[src/rtl/iq_decim_accum_if.sv]
// I/Q decimator port bundle: FIFO show-ahead read side plus the
// valid/ready output side of iq_decim_accum.
// master = the decimator, slave = its environment (FIFO + downstream).
interface iq_decim_accum_if #(
  parameter int IN_W = 24
);
  logic            empty;
  logic [IN_W-1:0] SampI_datapath;
  logic [IN_W-1:0] SampQ_datapath;
  logic            PullOut;
  logic            out_ready;
  logic            PushOut;
  logic [IN_W-1:0] SampI_out;
  logic [IN_W-1:0] SampQ_out;

  modport master (
    input  empty, SampI_datapath, SampQ_datapath, out_ready,
    output PullOut, PushOut, SampI_out, SampQ_out
  );

  modport slave (
    output empty, SampI_datapath, SampQ_datapath, out_ready,
    input  PullOut, PushOut, SampI_out, SampQ_out
  );
endinterface

[src/rtl/iq_decim_accum.sv]
// Integrate-and-dump I/Q decimator.
// Pulls DECIM complex samples from a show-ahead FIFO, sums them and emits the
// mean on a valid/ready output. The final pull of a block only stalls when the
// previous result is still waiting for downstream.
// Optional feature macro: IQ_DECIM_ROUND_EN
//   defined   -> round half-up before the divide-by-DECIM shift
//   undefined -> truncate toward -inf
module iq_decim_accum #(
  parameter int IN_W  = 24,
  parameter int DECIM = 4
) (
  input  logic             clk,
  input  logic             reset,
  iq_decim_accum_if.master bus
);

  localparam int SHIFT = $clog2(DECIM);
  localparam int ACC_W = IN_W + SHIFT;
  localparam logic [SHIFT-1:0] LAST_CNT = SHIFT'(DECIM - 1);
  localparam logic [SHIFT-1:0] CNT_ONE  = {{(SHIFT-1){1'b0}}, 1'b1};
`ifdef IQ_DECIM_ROUND_EN
  localparam logic [ACC_W:0] ROUND_C = {{ACC_W{1'b0}}, 1'b1} << (SHIFT - 1);
`endif

  // Sign-extend a sample to accumulator width.
  function automatic logic [ACC_W-1:0] sext(input logic [IN_W-1:0] x);
    return {{SHIFT{x[IN_W-1]}}, x};
  endfunction

  // Divide a block sum by DECIM. One guard bit keeps the rounding add from
  // wrapping when the sum sits at the positive maximum.
  function automatic logic [IN_W-1:0] scaleDown(input logic [ACC_W-1:0] sum);
    logic signed [ACC_W:0] wide;
    wide = $signed({sum[ACC_W-1], sum});
`ifdef IQ_DECIM_ROUND_EN
    wide = wide + $signed(ROUND_C);
`endif
    wide = wide >>> SHIFT;
    return wide[IN_W-1:0];
  endfunction

  logic [ACC_W-1:0] accI_r, accQ_r, accI_s, accQ_s;
  logic [SHIFT-1:0] cnt_r, cnt_s;
  logic             pushOut_r, pushOut_s;
  logic [IN_W-1:0]  outI_r, outQ_r, outI_s, outQ_s;
  logic             last_s, pull_s;
  logic [ACC_W-1:0] sumI_s, sumQ_s;

  assign last_s = (cnt_r == LAST_CNT);
  // Only the closing pull of a block has to wait for a blocked output.
  assign pull_s = ~reset & ~bus.empty & ~(last_s & pushOut_r & ~bus.out_ready);
  assign sumI_s = accI_r + sext(bus.SampI_datapath);
  assign sumQ_s = accQ_r + sext(bus.SampQ_datapath);

  assign bus.PullOut   = pull_s;
  assign bus.PushOut   = pushOut_r;
  assign bus.SampI_out = outI_r;
  assign bus.SampQ_out = outQ_r;

  // Next-state: accumulate on a pull, dump the mean on the closing pull.
  always_comb begin
    accI_s    = accI_r;
    accQ_s    = accQ_r;
    cnt_s     = cnt_r;
    outI_s    = outI_r;
    outQ_s    = outQ_r;
    pushOut_s = pushOut_r & ~bus.out_ready;
    if (pull_s) begin
      if (last_s) begin
        accI_s    = '0;
        accQ_s    = '0;
        cnt_s     = '0;
        outI_s    = scaleDown(sumI_s);
        outQ_s    = scaleDown(sumQ_s);
        pushOut_s = 1'b1;
      end else begin
        accI_s = sumI_s;
        accQ_s = sumQ_s;
        cnt_s  = cnt_r + CNT_ONE;
      end
    end else begin
      accI_s = accI_r;
      accQ_s = accQ_r;
    end
  end

  // State and registered outputs; reset discards partial sums and pending output.
  always_ff @(posedge clk or posedge reset) begin
    if (reset) begin
      accI_r    <= '0;
      accQ_r    <= '0;
      cnt_r     <= '0;
      pushOut_r <= 1'b0;
      outI_r    <= '0;
      outQ_r    <= '0;
    end else begin
      accI_r    <= accI_s;
      accQ_r    <= accQ_s;
      cnt_r     <= cnt_s;
      pushOut_r <= pushOut_s;
      outI_r    <= outI_s;
      outQ_r    <= outQ_s;
    end
  end

endmodule
[src/flat_wrapper.sv]
// flat-port wrapper written by rule: the top's interface ports become plain ports
module iq_decim_accum_flat 
#(
  parameter int IN_W  = 24,
  parameter int DECIM = 4
)
  (clk, reset, bus_empty, bus_SampI_datapath, bus_SampQ_datapath, bus_out_ready, bus_PullOut, bus_PushOut, bus_SampI_out, bus_SampQ_out);
  iq_decim_accum_if #(.IN_W(IN_W)) bus_i ();
  input  logic clk;
  input  logic reset;
  input wire logic [$bits(bus_i.empty)-1:0] bus_empty;
  input wire logic [$bits(bus_i.SampI_datapath)-1:0] bus_SampI_datapath;
  input wire logic [$bits(bus_i.SampQ_datapath)-1:0] bus_SampQ_datapath;
  input wire logic [$bits(bus_i.out_ready)-1:0] bus_out_ready;
  output wire logic [$bits(bus_i.PullOut)-1:0] bus_PullOut;
  output wire logic [$bits(bus_i.PushOut)-1:0] bus_PushOut;
  output wire logic [$bits(bus_i.SampI_out)-1:0] bus_SampI_out;
  output wire logic [$bits(bus_i.SampQ_out)-1:0] bus_SampQ_out;
  assign bus_i.empty = bus_empty;
  assign bus_i.SampI_datapath = bus_SampI_datapath;
  assign bus_i.SampQ_datapath = bus_SampQ_datapath;
  assign bus_i.out_ready = bus_out_ready;
  assign bus_PullOut = bus_i.PullOut;
  assign bus_PushOut = bus_i.PushOut;
  assign bus_SampI_out = bus_i.SampI_out;
  assign bus_SampQ_out = bus_i.SampQ_out;
  iq_decim_accum #(.IN_W(IN_W), .DECIM(DECIM)) u_core (.clk(clk), .reset(reset), .bus(bus_i));
endmodule
[config.mk]
export PLATFORM = asap7
export DESIGN_NAME = iq_decim_accum_flat
export DESIGN_NICKNAME = d
export VERILOG_FILES = /design/src/rtl/iq_decim_accum_if.sv /design/src/rtl/iq_decim_accum.sv /design/src/flat_wrapper.sv
export SDC_FILE = /design/constraint.sdc
export NUM_CORES = 1
export LEC_CHECK = 0
export ABC_AREA = 1
export BUFFER_PORTS_ARGS = -buffer_cell BUFx2_ASAP7_75t_R
export CAP_MARGIN = 20
export CELL_PAD_IN_SITES_DETAIL_PLACEMENT = 1
export CELL_PAD_IN_SITES_GLOBAL_PLACEMENT = 2
export CORE_MARGIN = 2
export CORE_UTILIZATION = 36
export CORNER = WC
export DETAILED_ROUTE_END_ITERATION = 8
export PLACE_DENSITY = 0.78
export SYNTH_ARGS = -nofsm -noshare
export SYNTH_HDL_FRONTEND = slang
export SYNTH_SLANG_ARGS = --single-unit
[constraint.sdc]
# times in ps, capacitances in fF
create_clock -name clk -period 433 [get_ports clk]
set_input_delay 0 -clock clk [delete_from_list [all_inputs] [get_ports clk]]
set_output_delay 0 -clock clk [all_outputs]
set_load 2 [all_outputs]
[asap7_excerpts/config.mk]
# From asap7/config.mk (excerpt)
# The design's config.mk overrides what is set with ?=.
export DONT_USE_CELLS          = *x1p*_ASAP7* *xp*_ASAP7*
export DONT_USE_CELLS          += SDF* ICG*
export IO_PLACER_H             ?= M4
export IO_PLACER_V             ?= M5
export MIN_ROUTING_LAYER       ?= M2
export MIN_CLK_ROUTING_LAYER   ?= M4
export MAX_ROUTING_LAYER       ?= M7
[asap7_excerpts/tech.lef]
# From asap7/lef/asap7_tech_1x_201209.lef (excerpt)
LAYER M1
  TYPE ROUTING ;
  DIRECTION VERTICAL ;
  PITCH 0.036 ;
  WIDTH 0.018 ;
END M1
LAYER M2
  TYPE ROUTING ;
  DIRECTION HORIZONTAL ;
  WIDTH 0.018 ;
  PITCH 0.045 0.036 ;
END M2
LAYER M3
  TYPE ROUTING ;
  DIRECTION VERTICAL ;
  PITCH 0.036 ;
  WIDTH 0.018 ;
END M3
LAYER M4
  TYPE ROUTING ;
  DIRECTION HORIZONTAL ;
  PITCH 0.048 ;
  WIDTH 0.024 ;
END M4
LAYER M5
  TYPE ROUTING ;
  DIRECTION VERTICAL ;
  PITCH 0.048 ;
  WIDTH 0.024 ;
END M5
LAYER M6
  TYPE ROUTING ;
  DIRECTION HORIZONTAL ;
  PITCH 0.064 ;
  WIDTH 0.032 ;
END M6
LAYER M7
  TYPE ROUTING ;
  DIRECTION VERTICAL ;
  PITCH 0.064 ;
  WIDTH 0.032 ;
  TYPE ROUTING ;
  DIRECTION VERTICAL ;
END M7
# From asap7/lef/asap7sc7p5t_28_R_1x_220121a.lef (excerpt)
SITE asap7sc7p5t
  CLASS CORE ;
  SIZE 0.054 BY 0.270 ;
END asap7sc7p5t
[asap7_excerpts/setRC.tcl]
# From asap7/setRC.tcl (excerpt)
# kohm/um and fF/um, for estimates until the routed wires are extracted.
set_layer_rc -layer M2 -resistance 4.62311E-02 -capacitance 1.84542E-01
set_layer_rc -layer M3 -resistance 3.63251E-02 -capacitance 1.53955E-01
set_layer_rc -layer M4 -resistance 2.03083E-02 -capacitance 1.89434E-01
set_layer_rc -layer M5 -resistance 1.93005E-02 -capacitance 1.71593E-01
set_layer_rc -layer M6 -resistance 1.18619E-02 -capacitance 1.76146E-01
set_layer_rc -layer M7 -resistance 1.25311E-02 -capacitance 1.47030E-01
set_wire_rc -signal -resistance 3.23151E-02 -capacitance 1.73323E-01
set_wire_rc -clock -resistance 5.13971E-02 -capacitance 1.44549E-01
[asap7_excerpts/cells.lib]
/* Parts of the Liberty data used for synthesis and timing (excerpt, values as in the source).
   Cells: for some kinds of gate, the type with the most total area after synthesis of the first
   run. Some cells of the worst setup path after layout of the first run are included. Some of that
   path's arcs have their delay table, with only the index points near the path's slews and loads.
   Of an arc's conditions, only those that set its delay on the path are kept. Units and nominal
   conditions, the same in each file, are given once. Everything else is left out. */
/* asap7/lib/NLDM/asap7sc7p5t_AO_RVT_SS_nldm_211120.lib.gz */
library (asap7sc7p5t_AO_RVT_SS_nldm_211120) {
  delay_model : table_lookup;
  capacitive_load_unit (1,ff);
  leakage_power_unit : "1pW";
  time_unit : "1ps";
  voltage_unit : "1V";
  nom_temperature : 100;
  nom_voltage : 0.63;
  operating_conditions (PVT_0P63V_100C) {
    process : 1;
    temperature : 100;
    voltage : 0.63;
  }
  cell (AOI21x1_ASAP7_75t_R) {
    area : 0.11664;
    leakage_power () {
      value : 1808.77;
    }
    pin (Y) {
      direction : output;
      function : "(!A1 * !B) + (!A2 * !B)";
      max_capacitance : 23.04;
    }
    pin (A1) {
      direction : input;
      capacitance : 1.02945;
      rise_capacitance : 1.02081;
      fall_capacitance : 1.02945;
    }
    pin (A2) {
      direction : input;
      capacitance : 0.885352;
      rise_capacitance : 0.885352;
      fall_capacitance : 0.883103;
    }
    pin (B) {
      direction : input;
      capacitance : 1.06635;
      rise_capacitance : 1.06635;
      fall_capacitance : 1.06424;
    }
  }
}
/* asap7/lib/NLDM/asap7sc7p5t_INVBUF_RVT_SS_nldm_220122.lib.gz */
library (asap7sc7p5t_INVBUF_RVT_SS_nldm_211120) {
  lu_table_template (delay_template_7x7_x1) {
    variable_1 : input_net_transition;
    variable_2 : total_output_net_capacitance;
  }
  cell (INVx1_ASAP7_75t_R) {
    area : 0.04374;
    pin (Y) {
      direction : output;
      function : "!A";
      max_capacitance : 46.08;
      timing () {
        related_pin : "A";
        timing_sense : negative_unate;
        timing_type : combinational;
        cell_rise (delay_template_7x7_x1) {
          index_1 ("10, 20, 40, 80");
          index_2 ("1.44, 2.88");
          values ( \
            "16.4251, 25.6911", \
            "20.0288, 29.3156", \
            "26.8262, 36.9058", \
            "36.0015, 49.924" \
          );
        }
      }
    }
    pin (A) {
      direction : input;
      capacitance : 0.578766;
      rise_capacitance : 0.578766;
      fall_capacitance : 0.578112;
    }
  }
}
/* asap7/lib/NLDM/asap7sc7p5t_SEQ_RVT_SS_nldm_220123.lib */
library (asap7sc7p5t_SEQ_RVT_SS_nldm_220123) {
  lu_table_template (delay_template_7x7) {
    variable_1 : input_net_transition;
    variable_2 : total_output_net_capacitance;
  }
  cell (DFFASRHQNx1_ASAP7_75t_R) {
    area : 0.37908;
    leakage_power () {
      value : 4004.39;
    }
    pin (QN) {
      direction : output;
      function : "IQN";
      max_capacitance : 46.08;
      timing () {
        related_pin : "CLK";
        timing_sense : non_unate;
        timing_type : rising_edge;
        cell_fall (delay_template_7x7) {
          index_1 ("20, 40, 80, 160");
          index_2 ("0.72, 1.44");
          values ( \
            "85.879, 95.2297", \
            "92.7843, 102.134", \
            "103.8, 113.186", \
            "119.48, 128.851" \
          );
        }
      }
    }
    pin (CLK) {
      direction : input;
      capacitance : 0.433982;
      rise_capacitance : 0.433982;
      fall_capacitance : 0.433396;
    }
    pin (D) {
      direction : input;
      capacitance : 0.527811;
      rise_capacitance : 0.527811;
      fall_capacitance : 0.521693;
    }
    pin (RESETN) {
      direction : input;
      capacitance : 0.704025;
      rise_capacitance : 0.704025;
      fall_capacitance : 0.701066;
    }
    pin (SETN) {
      direction : input;
      capacitance : 1.02641;
      rise_capacitance : 1.02641;
      fall_capacitance : 1.0259;
    }
    ff (IQN,IQNN) {
      clear : "!SETN";
      clocked_on : "CLK";
      next_state : "!D";
      preset : "!RESETN";
    }
  }
}
/* asap7/lib/NLDM/asap7sc7p5t_SIMPLE_RVT_SS_nldm_211120.lib.gz */
library (asap7sc7p5t_SIMPLE_RVT_SS_nldm_211120) {
  lu_table_template (delay_template_7x7_x1) {
    variable_1 : input_net_transition;
    variable_2 : total_output_net_capacitance;
  }
  cell (AND3x2_ASAP7_75t_R) {
    area : 0.10206;
    pin (Y) {
      direction : output;
      function : "(A * B * C)";
      max_capacitance : 92.16;
      timing () {
        related_pin : "C";
        timing_sense : positive_unate;
        timing_type : combinational;
        cell_rise (delay_template_7x7_x1) {
          index_1 ("40, 80");
          index_2 ("1.44, 2.88");
          values ( \
            "48.6515, 55.1477", \
            "55.4782, 62.2038" \
          );
        }
      }
    }
    pin (A) {
      direction : input;
      capacitance : 0.548068;
      rise_capacitance : 0.547896;
      fall_capacitance : 0.548068;
    }
    pin (B) {
      direction : input;
      capacitance : 0.509482;
      rise_capacitance : 0.509482;
      fall_capacitance : 0.499963;
    }
    pin (C) {
      direction : input;
      capacitance : 0.542222;
      rise_capacitance : 0.542222;
      fall_capacitance : 0.531635;
    }
  }
  cell (FAx1_ASAP7_75t_R) {
    area : 0.20412;
    pin (CON) {
      direction : output;
      function : "(!A * !B) + (!A * !CI) + (!B * !CI)";
      max_capacitance : 46.08;
      timing () {
        related_pin : "A";
        timing_sense : negative_unate;
        timing_type : combinational;
        when : "(!B * CI)";
        cell_fall (delay_template_7x7_x1) {
          index_1 ("10, 20");
          index_2 ("0.72, 1.44");
          values ( \
            "22.4261, 28.896", \
            "25.3579, 31.8265" \
          );
        }
      }
    }
    pin (SN) {
      direction : output;
      function : "(A * B * !CI) + (A * !B * CI) + (!A * B * CI) + (!A * !B * !CI)";
      max_capacitance : 46.08;
    }
    pin (A) {
      direction : input;
      capacitance : 1.68142;
      rise_capacitance : 1.68142;
      fall_capacitance : 1.67812;
    }
    pin (B) {
      direction : input;
      capacitance : 1.83977;
      rise_capacitance : 1.83875;
      fall_capacitance : 1.83977;
    }
    pin (CI) {
      direction : input;
      capacitance : 1.3961;
      rise_capacitance : 1.3915;
      fall_capacitance : 1.3961;
    }
  }
  cell (NAND2x1_ASAP7_75t_R) {
    area : 0.08748;
    leakage_power () {
      value : 1019.9;
    }
    pin (Y) {
      direction : output;
      function : "(!A) + (!B)";
      max_capacitance : 46.08;
      timing () {
        related_pin : "B";
        timing_sense : negative_unate;
        timing_type : combinational;
        cell_fall (delay_template_7x7_x1) {
          index_1 ("20, 40");
          index_2 ("1.44, 2.88, 5.76");
          values ( \
            "17.3212, 23.6727, 36.3268", \
            "22.6604, 30.5918, 43.5317" \
          );
        }
      }
    }
    pin (A) {
      direction : input;
      capacitance : 0.924899;
      rise_capacitance : 0.924899;
      fall_capacitance : 0.89242;
    }
    pin (B) {
      direction : input;
      capacitance : 0.924444;
      rise_capacitance : 0.924352;
      fall_capacitance : 0.924444;
    }
  }
  cell (NOR2x1_ASAP7_75t_R) {
    area : 0.08748;
    pin (Y) {
      direction : output;
      function : "(!A * !B)";
      max_capacitance : 46.08;
      timing () {
        related_pin : "B";
        timing_sense : negative_unate;
        timing_type : combinational;
        cell_fall (delay_template_7x7_x1) {
          index_1 ("20, 40, 80");
          index_2 ("0.72, 1.44");
          values ( \
            "15.4593, 19.281", \
            "20.5977, 25.8017", \
            "27.8939, 35.2207" \
          );
        }
      }
    }
    pin (A) {
      direction : input;
      capacitance : 0.940205;
      rise_capacitance : 0.913092;
      fall_capacitance : 0.940205;
    }
    pin (B) {
      direction : input;
      capacitance : 0.955654;
      rise_capacitance : 0.955654;
      fall_capacitance : 0.953931;
    }
  }
  cell (XOR2x2_ASAP7_75t_R) {
    area : 0.16038;
    leakage_power () {
      value : 3291.53;
    }
    pin (Y) {
      direction : output;
      function : "(A * !B) + (!A * B)";
      max_capacitance : 92.16;
      timing () {
        related_pin : "B";
        timing_sense : positive_unate;
        timing_type : combinational;
        when : "!A";
        cell_fall (delay_template_7x7_x1) {
          index_1 ("20, 40");
          index_2 ("1.44, 2.88, 5.76");
          values ( \
            "43.7918, 49.3594, 58.36", \
            "48.8182, 54.4002, 63.3976" \
          );
        }
      }
    }
    pin (A) {
      direction : input;
      capacitance : 0.847255;
      rise_capacitance : 0.783507;
      fall_capacitance : 0.847255;
    }
    pin (B) {
      direction : input;
      capacitance : 0.901156;
      rise_capacitance : 0.901156;
      fall_capacitance : 0.893152;
    }
  }
}
Use of the excerpt's cells after synthesis of the first run
- cells by type (cell type ; number ; area (sq um)):
    DFFASRHQNx1 ; 103 ; 39.045
    AOI21x1 ; 122 ; 14.230
    NAND2x1 ; 154 ; 13.472
    XOR2x2 ; 82 ; 13.151
    NOR2x1 ; 148 ; 12.947
    INVx1 ; 189 ; 8.267
    FAx1 ; 2 ; 0.408
    types not in the excerpt (29) ; 328 ; 39.672
    total ; 1128 ; 141.193

Worst setup path after layout of the first run, arc by arc
Loads are pin plus wire capacitance. Wire resistance can move a delay away from a plain table lookup.
- kind: flip-flop to flip-flop
- clock arrival at the launching flip-flop: 106.0 ps
- arcs (cell type ; pins ; transitions ; wire delay to the input (ps) ; slew at the input (ps) ; load capacitance (fF) ; arc delay (ps)):
    DFFASRHQNx1 ; CLK->QN ; rise->fall ; 0.0 ; 48.1 ; 0.62 ; 93.7
    INVx1 ; A->Y ; fall->rise ; 0.0 ; 32.9 ; 1.60 ; 25.5
    NAND2x1 ; B->Y ; rise->fall ; 0.1 ; 31.5 ; 1.72 ; 21.8
    INVx2 ; A->Y ; fall->rise ; 0.1 ; 25.2 ; 1.82 ; 17.0
    FAx1 ; A->CON ; rise->fall ; 0.1 ; 19.9 ; 1.35 ; 31.0
    INVx1 ; A->Y ; fall->rise ; 0.1 ; 44.1 ; 1.73 ; 29.9
    OAI21x1 ; B->Y ; rise->fall ; 0.1 ; 36.3 ; 1.10 ; 22.5
    AOI21x1 ; A1->Y ; fall->rise ; 0.1 ; 23.5 ; 4.08 ; 40.5
    AND3x2 ; C->Y ; rise->rise ; 0.8 ; 71.0 ; 2.16 ; 57.2
    NOR2x1 ; B->Y ; rise->fall ; 0.2 ; 28.7 ; 0.97 ; 19.2
    XOR2x2 ; B->Y ; fall->fall ; 0.1 ; 25.4 ; 1.92 ; 47.0
    NAND2x1 ; B->Y ; fall->rise ; 0.1 ; 21.3 ; 0.62 ; 17.2
    OA21x2 ; B->Y ; rise->rise ; 0.0 ; 24.2 ; 0.57 ; 32.8
- data arrival time: 563.1 ps
- required time: 511.2 ps
- slack: -51.9 ps

==> flow_summary_export.csv, run 1 <==
group,metric,value,unit
timing,skew,8.16,ps
worst_setup_path,reg2regPathDepth,12,
clock_tree,clock_latency,107,ps
die,die_y,23.8,µm
timing,rsz0062_at_grt,"yes",
worst_setup_path,path_delay_family,"simple AND/OR/NAND/NOR gates",
layout,diodes,0,
synth,yosysWarnings,1,
timing,drv_slew,0,
layout,nets,1600,
layout,fill_cells,2706,
worst_setup_path,crit_chain,"INVx1 -> NAND2x1 -> INVx2 -> FAx1 -> INVx1 -> OAI21x1 -> AOI21x1 -> AND3x2 -> NOR2x1 -> XOR2x2 -> NAND2x1 -> OA21x2",
placement,port_buffers,101,
outcome,status,"finished, violations left",
timing,fin_crit_sh,1.12,
synth,syn_area,141,µm²
synth,synth_seq_cells,103,
global_routing,grt_overflow,0,
layout,fin_area,178,µm²
global_routing,groute.usage.overall,0.0797,
worst_setup_path,worstSetupPathDepth,12,
synth,synthCells,1128,
worst_setup_path,crit_path_end_kind,"flop",
timing,final-hold-violation-count,0,
worst_setup_path,cp_num_buf_inv,3,
timing,fin_tns_setup,-1397,ps
route,drc,0,
synth,synthArstFlopShare,1.00,
placement,pre_cts_ws,-64.5,ps
die,boundaryPins,102,
global_routing,grt_first_pass_wirelength,5650,µm
placement,gp_congestion,0.583,
global_routing,grt_pass1_vias,10296,
route,m3_wirelength,1660,µm
min_path,worstHoldPathType,"input port to flop",
timing,slew_headroom,0.619,
route,antenna_left,0,
power_and_ir_drop,peakVddDrop,2.77,mV
die,die_w,23.8,µm
placement,placed_cells,1600,
synth,synth_flop_cell,"DFFASRHQNx1",
flow_run,cap_violations,0,
worst_setup_path,max_stage_delay,94,ps
outcome,violations,"setup timing",
timing,hold_slack,12.2,ps
power_and_ir_drop,p_leak,1800,nW
layout,area_delta_synth_final,26.1,%
route,firstDrtPassIters,3,
worst_setup_path,crit_fanout,4,
worst_setup_path,critPathRequiredTime,511,ps
timing,max_freq,2060,MHz
layout,final_cell_mix,"BUFx2, INVx1, NAND2x1",
global_routing,grt_start_max_net_pins,41,
clock_tree,clockBufferDepth,2,
worst_setup_path,path_class,"flop to flop",
placement,post_dp_cell_area,167,µm²
layout,layout.cells.non_filler,1695,
clock_tree,cts_tree,"built",
clock_tree,cts.sinks,103,
min_path,hold_depth,5,
worst_setup_path,cp-start-kind,"flop",
synth,yosysSeqAreaShare,0.277,
timing,report.final.setup_viol,73,
die,coreArea,383,µm²
power_and_ir_drop,report.power.total,2.09,mW
route,routed-via-count,10761,
route,wl_m2,1690,µm
power_and_ir_drop,powerDensity,11800,nW/µm²
route,wl_per_cell,2.18,µm
worst_setup_path,crit_slowest_cell,"DFFASRHQNx1",
clock_tree,cts_max_level,3,
die,die_area,567,µm²
synth,synth_cell_type_count,36,
placement,hpwlAfterDp,3020,µm
timing,layout_setup_ws,-51.9,ps
clock_tree,root_buffer,"BUFx4",
clock_tree,clk_pin_slew,48,ps
timing,tightestPinTransition,122,ps
layout,final_common_cell,"BUFx2",
clock_tree,cts_buffers,9,
worst_setup_path,arrival,563,ps
layout,final_layout_size_suffix_gt1_frac,0.394,
timing,min_period,485,ps
layout,post-route-util,0.465,
die,rows,72,
route,drtIter0Drc,179,
route,vias_per_cell,6.35,
route,routed_wl,3700,µm
route,m4RoutedLength,262,µm
synth,syn-mean-instance-area,0.125,µm²
die,start_util,0.368,
## state kept, by name, summed over array words and instances (netlist names)
register and count:
u_core.bus.PushOut 1, u_core.accQ_r 26, u_core.accI_r 26, u_core.bus.SampQ_out 24, u_core.bus.SampI_out 24, u_core.cnt_r 2
## final timing paths
kind	startpoint	end	slack, ps
min reg2reg	u_core.bus.SampQ_out[0]	u_core.bus.SampQ_out[0]	101
max in group asynchronous	reset	u_core.bus.SampI_out[2]	343
max reg2reg	u_core.accI_r[0]	u_core.bus.SampI_out[10]	-52
max	u_core.accI_r[0]	u_core.bus.SampI_out[10]	-52
min	bus_SampI_datapath[19]	u_core.accI_r[19]	12
min in group asynchronous	reset	u_core.accQ_r[0]	25
## per-layer routing
metal | part of all wire | vias to the layer above | global-route usage
M7 | 0 | - | 0
M6 | 0 | 0 | 0
M5 | 0.024 | 0 | 0.0202
M4 | 0.071 | 59 | 0.0219
M3 | 0.45 | 369 | 0.148
M2 | 0.46 | 6094 | 0.199
M1 | - | 4239 | -
## worst min-delay path, cell delays in order
cell and delay, ps:
BUFx2 26, XOR2x2 40, BUFx2 29, XOR2x2 38
OAI21x1 15
## report_power, final
group | internal, mW | total, mW | leakage (nW) | switching [mW]
registers | 0.365 | 0.436 | 243 | 0.0706
logic | 0.683 | 1.53 | 1530 | 0.841
clock network | 0.0525 | 0.133 | 30.6 | 0.0804
total | 1.10 | 2.09 | 1800 | 0.992
## kinds of logic after synthesis
| logic type | synth area share |
|---|---|
| adders and majority gates | 0.00289 |
| and+or+nand+nor | 0.256 |
| buffers and inverters | 0.0854 |
| AOI/OAI and AO/OA | 0.247 |
| other | 0.000310 |
| DFF | 0.277 |
| xor gates and xnor gates | 0.132 |
## area by class of cell
| cell class | count | area [µm²] | area share |
|---|---|---|---|
| Sequential cell | 103 | 39.0 | 0.219 |
| Multi-Input combinational cell | 794 | 92.0 | 0.517 |
| Tap cell | 144 | 4.20 | 0.0236 |
| Tie cell | 103 | 4.51 | 0.0253 |
| Inverter | 202 | 9.49 | 0.0533 |
| Clock inverter | 4 | 0.321 | 0.00180 |
| Clock buffer | 12 | 1.47 | 0.00827 |
| Timing Repair Buffer | 333 | 27.0 | 0.152 |
## Yosys cell counts (all sizes together), types with 4 or more instances
library cell	number	area share
INV	202	0.064
NAND2	177	0.12
NOR2	162	0.11
AOI21	122	0.10
DFFASRHQN	103	0.28
OAI21	96	0.079
XOR2	83	0.094
XNOR2	33	0.038
BUF	28	0.021
AO21	26	0.016
OAI22	22	0.023
AND2	19	0.012
OA21	13	0.0094
AO22	12	0.011
NAND3	6	0.0068
NOR3	6	0.0068
AND3	4	0.0025
## repair_timing
| action | in CTS | in global routing |
|---|---|---|
| hold buffers | 38 | 2 |
| endpoints found under the hold margin | 85 | 3 |
| setup buffers | 25 | 17 |
| endpoints found under the setup margin | 79 | 95 |
| cloned | 1 | 0 |
| pin swaps | 99 | 65 |
No activity file was read; power rests on OpenSTA's default activity.
==> inputs of run 2 (changes only) <==
Settings changed: GPL_ROUTABILITY_DRIVEN set to 0, GPL_TIMING_DRIVEN set to 0, PLACE_DENSITY 0.78 to unset, PLACE_DENSITY_LB_ADDON set to 0.1.
==> run 2 against run 1 <==
Design area shrank 1.8%. Critical path depth unchanged. Via count is 1.2% lower. Sequential power is essentially flat. Critical path type unchanged. The run still ends with setup timing unresolved. Critical endpoint unchanged.
==> flow_summary_export.csv, run 2 (synthesis gave the netlist of run 1 again) <==
group,metric,value,unit
outcome,status,"finished, violations left",
outcome,violations,"setup timing",
die,rows,72,
route,routed_wl,3730,µm
worst_setup_path,path_class,"flop to flop",
die,start_util,0.368,
layout,fill_cells,2629,
die,boundaryPins,102,
timing,drv_slew,0,
clock_tree,cts_buffers,9,
worst_setup_path,cp-start-kind,"flop",
timing,final-hold-violation-count,0,
placement,post_dp_cell_area,158,µm²
layout,reg_top3,"u_core.accI_r: 26 flops, u_core.accQ_r: 26 flops",
timing,fin_tns_setup,-2826,ps
worst_setup_path,critPathRequiredTime,513,ps
clock_tree,root_buffer,"BUFx4",
worst_setup_path,crit_chain,"INVx1 -> NAND2x1 -> INVx1 -> FAx1 -> INVx1 -> OAI21x1 -> AOI21x1 -> AND3x2 -> NOR2x1 -> XOR2x2 -> NAND2x1 -> OA21x2",
route,routed-via-count,10627,
layout,area_delta_synth_final,23.9,%
route,antenna_left,0,
power_and_ir_drop,powerDensity,11700,nW/µm²
clock_tree,clock_latency,105,ps
global_routing,grt_start_max_net_pins,44,
worst_setup_path,path_common_cell,"INVx1",
worst_setup_path,timing.rr.end,"u_core.bus.SampI_out[10]",
worst_setup_path,reg2regPathDepth,12,
layout,final_cell_mix,"BUFx2, INVx1, NAND2x1",
worst_setup_path,crit_path_end_kind,"flop",
worst_setup_path,max_stage_delay,94,ps
timing,min_period,522,ps
route,vias_per_cell,6.48,
timing,tightestPinTransition,141,ps
clock_tree,cts_max_level,3,
worst_setup_path,arrival,602,ps
route,drtIter0Drc,122,
timing,rsz0062_at_grt,"yes",
worst_setup_path,cp_num_buf_inv,3,
worst_setup_path,crit_fanout,5,
layout,post-route-util,0.457,
worst_setup_path,startpoint,"u_core.accI_r[0]",
power_and_ir_drop,report.power.total,2.04,mW
clock_tree,cts.sinks,103,
placement,hpwlAfterDp,3050,µm
layout,diodes,0,
timing,slew_headroom,0.560,
global_routing,groute.usage.overall,0.0801,
min_path,worstHoldStart,"bus_SampI_datapath[13]",
min_path,hold_end,"u_core.bus.SampI_out[11]",
worst_setup_path,path_delay_family,"simple AND/OR/NAND/NOR gates",
global_routing,grt_overflow,0,
min_path,hold_depth,4,
min_path,worstHoldPathType,"input port to flop",
worst_setup_path,reg2reg_from,"u_core.accI_r[0]",
route,firstDrtPassIters,3,
die,die_y,23.8,µm
layout,final_common_cell,"BUFx2",
layout,nets,1545,
power_and_ir_drop,p_leak,1740,nW
global_routing,grt_pass1_vias,9881,
die,die_area,567,µm²
die,die_w,23.8,µm
die,coreArea,383,µm²
worst_setup_path,crit_slowest_cell,"DFFASRHQNx1",
worst_setup_path,ff2ff_setup_slack,-89,ps
route,drc,0,
flow_run,cap_violations,0,
clock_tree,cts_tree,"built",
clock_tree,clk_pin_slew,48,ps
global_routing,grt_first_pass_wirelength,5650,µm
timing,report.final.setup_viol,83,
clock_tree,clockBufferDepth,2,
timing,layout_setup_ws,-88.6,ps
power_and_ir_drop,peakVddDrop,2.50,mV
timing,skew,9.13,ps
layout,fin_area,175,µm²
route,wl_per_cell,2.27,µm
timing,max_freq,1920,MHz
placement,port_buffers,97,
layout,final_layout_size_suffix_gt1_frac,0.376,
worst_setup_path,worstSetupPathDepth,12,
timing,fin_crit_sh,1.20,
## run 2: worst register-to-register path: cells and delay by family (launching register included)
family | cells | stage delay (ps)
AO/OA/AOI/OAI | 3 | 108
XOR/XNOR | 1 | 48
adder cells (fa/ha/maj) | 1 | 33
buffers and inverters | 3 | 80
flip-flops | 1 | 94
AND/OR/NAND/NOR | 4 | 136
## run 2: worst max-delay path by stage
stage                                           to  slack, ps
after global routing      u_core.bus.SampI_out[10]       -106
final                     u_core.bus.SampI_out[10]        -89
after global placement    u_core.bus.SampI_out[10]       -122
after detailed placement  u_core.bus.SampI_out[10]       -121
after CTS                 u_core.bus.SampI_out[10]        -93
after floorplan           u_core.bus.SampI_out[10]        -58
## run 2: area by class of cell
| type | count | area [µm²] | area share |
|---|---|---|---|
| inverters | 202 | 9.49 | 0.0543 |
| plain buffers | 27 | 3.27 | 0.0187 |
| tie cells | 103 | 4.51 | 0.0258 |
| repair buffers | 251 | 20.1 | 0.115 |
| flip-flops and latches | 103 | 39.0 | 0.223 |
| clock inverters | 4 | 0.350 | 0.00200 |
| clock buffers | 12 | 1.27 | 0.00725 |
| multi-input cells | 794 | 92.7 | 0.530 |
| well taps | 144 | 4.20 | 0.0240 |
## run 2: per-stage QoR
step | hold slack [ps] | cells | worst slack (ps)
after global routing | 0.546 | 1640 | -106
after global placement | 41.0 | 1471 | -122
final | 7.69 | 1640 | -88.6
after detailed placement | 43.4 | 1473 | -121
after floorplan | 15.5 | 1230 | -58.0
after CTS | 0.911 | 1620 | -93.5
## run 2: routing by layer
layer | part of all wire | global-route usage | routed length, µm | up-vias
M7 | 0 | 0 | 0 | -
M6 | 0 | 0 | 0 | 0
M5 | 0.020 | 0.0163 | 73 | 0
M4 | 0.060 | 0.0206 | 222 | 52
M3 | 0.44 | 0.146 | 1640 | 337
M2 | 0.48 | 0.209 | 1790 | 6113
M1 | - | - | - | 4125
## run 2: repair_timing
| action | in CTS | in global routing |
|---|---|---|
| hold endpoints to repair | 109 | 5 |
| hold buffers | 42 | 4 |
| pin swaps | 94 | 76 |
| setup buffers | 89 | 22 |
| gates cloned | 0 | 0 |
| setup endpoints to repair | 103 | 89 |
## run 2: power breakdown
group / switching (mW) / internal, mW
registers: 0.0682 / 0.365
logic: 0.837 / 0.644
clock network: 0.0783 / 0.0444
==> inputs of run 3 (changes only) <==
Settings changed: BUFFER_PORTS_ARGS -buffer_cell BUFx2_ASAP7_75t_R to unset, CORE_ASPECT_RATIO set to 1.75, CORE_UTILIZATION 36 to 38, DONT_BUFFER_PORTS set to 1.
==> run 3 against run 2 <==
Cell count fell by 2.0%. Critical path type unchanged. Utilization grew 1.5 points. The run still ends with setup timing unresolved. Count of clock-buffer cells in the layout is 1 lower. First-iteration DRC count is 4.9% lower. Design area decreased by 2.1%. Largest cell class unchanged.
==> flow_summary_export.csv, run 3 (synthesis gave the netlist of run 1 again) <==
group,metric,value,unit
outcome,status,"finished, violations left",
outcome,violations,"setup timing",
layout,area_delta_synth_final,21.3,%
clock_tree,clk_pin_slew,31,ps
clock_tree,cts_tree,"built",
timing,slew_headroom,0.661,
worst_setup_path,max_stage_delay,96,ps
layout,final_cell_mix,"INVx1, BUFx2, NAND2x1",
power_and_ir_drop,intPower,1.06,mW
power_and_ir_drop,swShare,0.484,
timing,max_freq,1970,MHz
flow_run,cap_violations,0,
power_and_ir_drop,p_leak,1680,nW
die,rows,93,
layout,diodes,0,
global_routing,grt_overflow,0,
timing,fin_crit_sh,1.17,
timing,layout_setup_ws,-75.6,ps
worst_setup_path,cp-start-kind,"flop",
route,drc,0,
timing,skew,6.70,ps
clock_tree,cts.sinks,103,
layout,fill_cells,2568,
timing,min_period,509,ps
power_and_ir_drop,p_sw,992,µW
die,die_area,548,µm²
die,coreArea,363,µm²
placement,port_buffers,0,
route,drtIter0Drc,116,
worst_setup_path,crit_path_end_kind,"flop",
die,die_y,29.5,µm
timing,report.final.setup_viol,76,
placement,placed_cells,1418,
timing,drv_slew,0,
route,routed_wl,4110,µm
timing,hold_slack,2.94,ps
placement,pre_cts_ws,-136,ps
clock_tree,cts_buffers,9,
clock_tree,cts_max_level,3,
worst_setup_path,crit_slowest_cell,"DFFASRHQNx1",
global_routing,grt_pass1_vias,10325,
power_and_ir_drop,power_frac_seq,0.214,
layout,layout.cells.non_filler,1608,
route,routed-via-count,10164,
global_routing,groute.usage.overall,0.0914,
route,antenna_left,0,
timing,rsz0062_at_grt,"yes",
power_and_ir_drop,p_comb_frac,0.712,
clock_tree,root_buffer,"BUFx8",
power_and_ir_drop,clkPwrFrac,0.074,
worst_setup_path,critPathRequiredTime,485,ps
route,wl_m2,1250,µm
worst_setup_path,path_class,"flop to flop",
layout,final_common_cell,"INVx1",
die,die_w,18.6,µm
timing,tightestPinTransition,109,ps
timing,final-hold-violation-count,0,
die,start_util,0.389,
worst_setup_path,path_common_cell,"OAI21x1",
layout,nets,1472,
power_and_ir_drop,peakVddDrop,2.85,mV
route,firstDrtPassIters,4,
global_routing,grt_first_pass_wirelength,6010,µm
route,m4RoutedLength,251,µm
route,m3_wirelength,2490,µm
route,top_layer,"M5",
layout,final_layout_size_suffix_gt1_frac,0.346,
layout,reg_top3,"u_core.accI_r: 26 flops, u_core.accQ_r: 26 flops",
worst_setup_path,arrival,560,ps
placement,hpwlAfterDp,3310,µm
route,vias_per_cell,6.32,
worst_setup_path,crit_chain,"INVx2 -> NAND2x2 -> INVx2 -> FAx1 -> INVx1 -> OAI21x1 -> AOI21x1 -> AND3x2 -> OAI21x1 -> NAND2x1 -> XOR2x2 -> OAI21x1",
worst_setup_path,crit_fanout,4,
clock_tree,clockBufferDepth,2,
route,wl_per_cell,2.56,µm
die,boundaryPins,102,
clock_tree,clock_latency,84,ps
global_routing,grt_start_max_net_pins,36,
min_path,worstHoldPathType,"input port to flop",
power_and_ir_drop,powerDensity,12000,nW/µm²
==> run 3: layer usage <==
metal / GRT usage / vias to the layer above
M7: 0 / -
M6: 0 / 0
M5: 0.0213 / 0
M4: 0.0289 / 67
M3: 0.234 / 291
M2: 0.150 / 5826
M1: - / 3980
==> run 3: power by group through the flow <==
stage	Clock (mW)	Sequential, mW	Combinational (mW)
6_report	0.151	0.439	1.46
4_1_cts	0.154	0.440	1.43
3_5_place_dp	0	0.451	1.25
2_1_floorplan	0	0.441	1.09
3_3_place_gp	0	0.450	1.24
5_1_grt	0.160	0.445	1.54
==> run 3: final timing paths <==
kind                                   startpoint                       end  slack [ps]  cells after the start
max                              u_core.accI_r[0]         u_core.accI_r[20]         -76                     12
min                        bus_SampI_datapath[22]  u_core.bus.SampI_out[20]           3                      4
max reg2reg                      u_core.accI_r[0]         u_core.accI_r[20]         -76                     12
min reg2reg                     u_core.accI_r[16]         u_core.accI_r[16]          93                      1
max in group asynchronous                   reset  u_core.bus.SampQ_out[23]         360                      5
min in group asynchronous                   reset  u_core.bus.SampI_out[11]          15                      5
==> run 3: worst max-delay path, delay by kind of cell (launching register included) <==
kind	cells	cell delay, ps
compound gates	4	110
xor+xnor	1	50
buf+inv	3	74
flops	1	96
fa+ha+maj	1	32
simple gates	3	112
==> run 3: per-stage QoR <==
| step | power [mW] | TNS [ps] | cell area, µm² | utilization |
|---|---|---|---|---|
| after floorplan | 1.53 | -722 | 146 | - |
| after global placement | 1.69 | -6886 | 151 | 0.416 |
| after detailed placement | 1.70 | -7097 | 152 | 0.418 |
| after CTS | 2.03 | -2074 | 168 | 0.463 |
| after global routing | 2.14 | -3312 | 171 | 0.471 |
| final | 2.05 | -2047 | 171 | 0.471 |
==> run 3: timing repair <==
action / 4_1_cts / 5_1_grt
hold endpoints to repair: 156 / 1
setup buffers: 109 / 21
pin swaps: 130 / 81
endpoints found under the setup margin: 104 / 99
hold buffers: 48 / 1
==> run 3: area by class of cell <==
cell class                 count  area (µm²)  area share
sequential                   103        39.0       0.228
clock buffer                  11        1.82      0.0106
timing repair buffer         177        14.8      0.0861
tap                          186        5.42      0.0317
buffer                        28        3.31      0.0193
multi-input combinational    794        92.5       0.540
inverter                     202        9.54      0.0557
tie                          103        4.51      0.0263
clock inverter                 4       0.379     0.00221
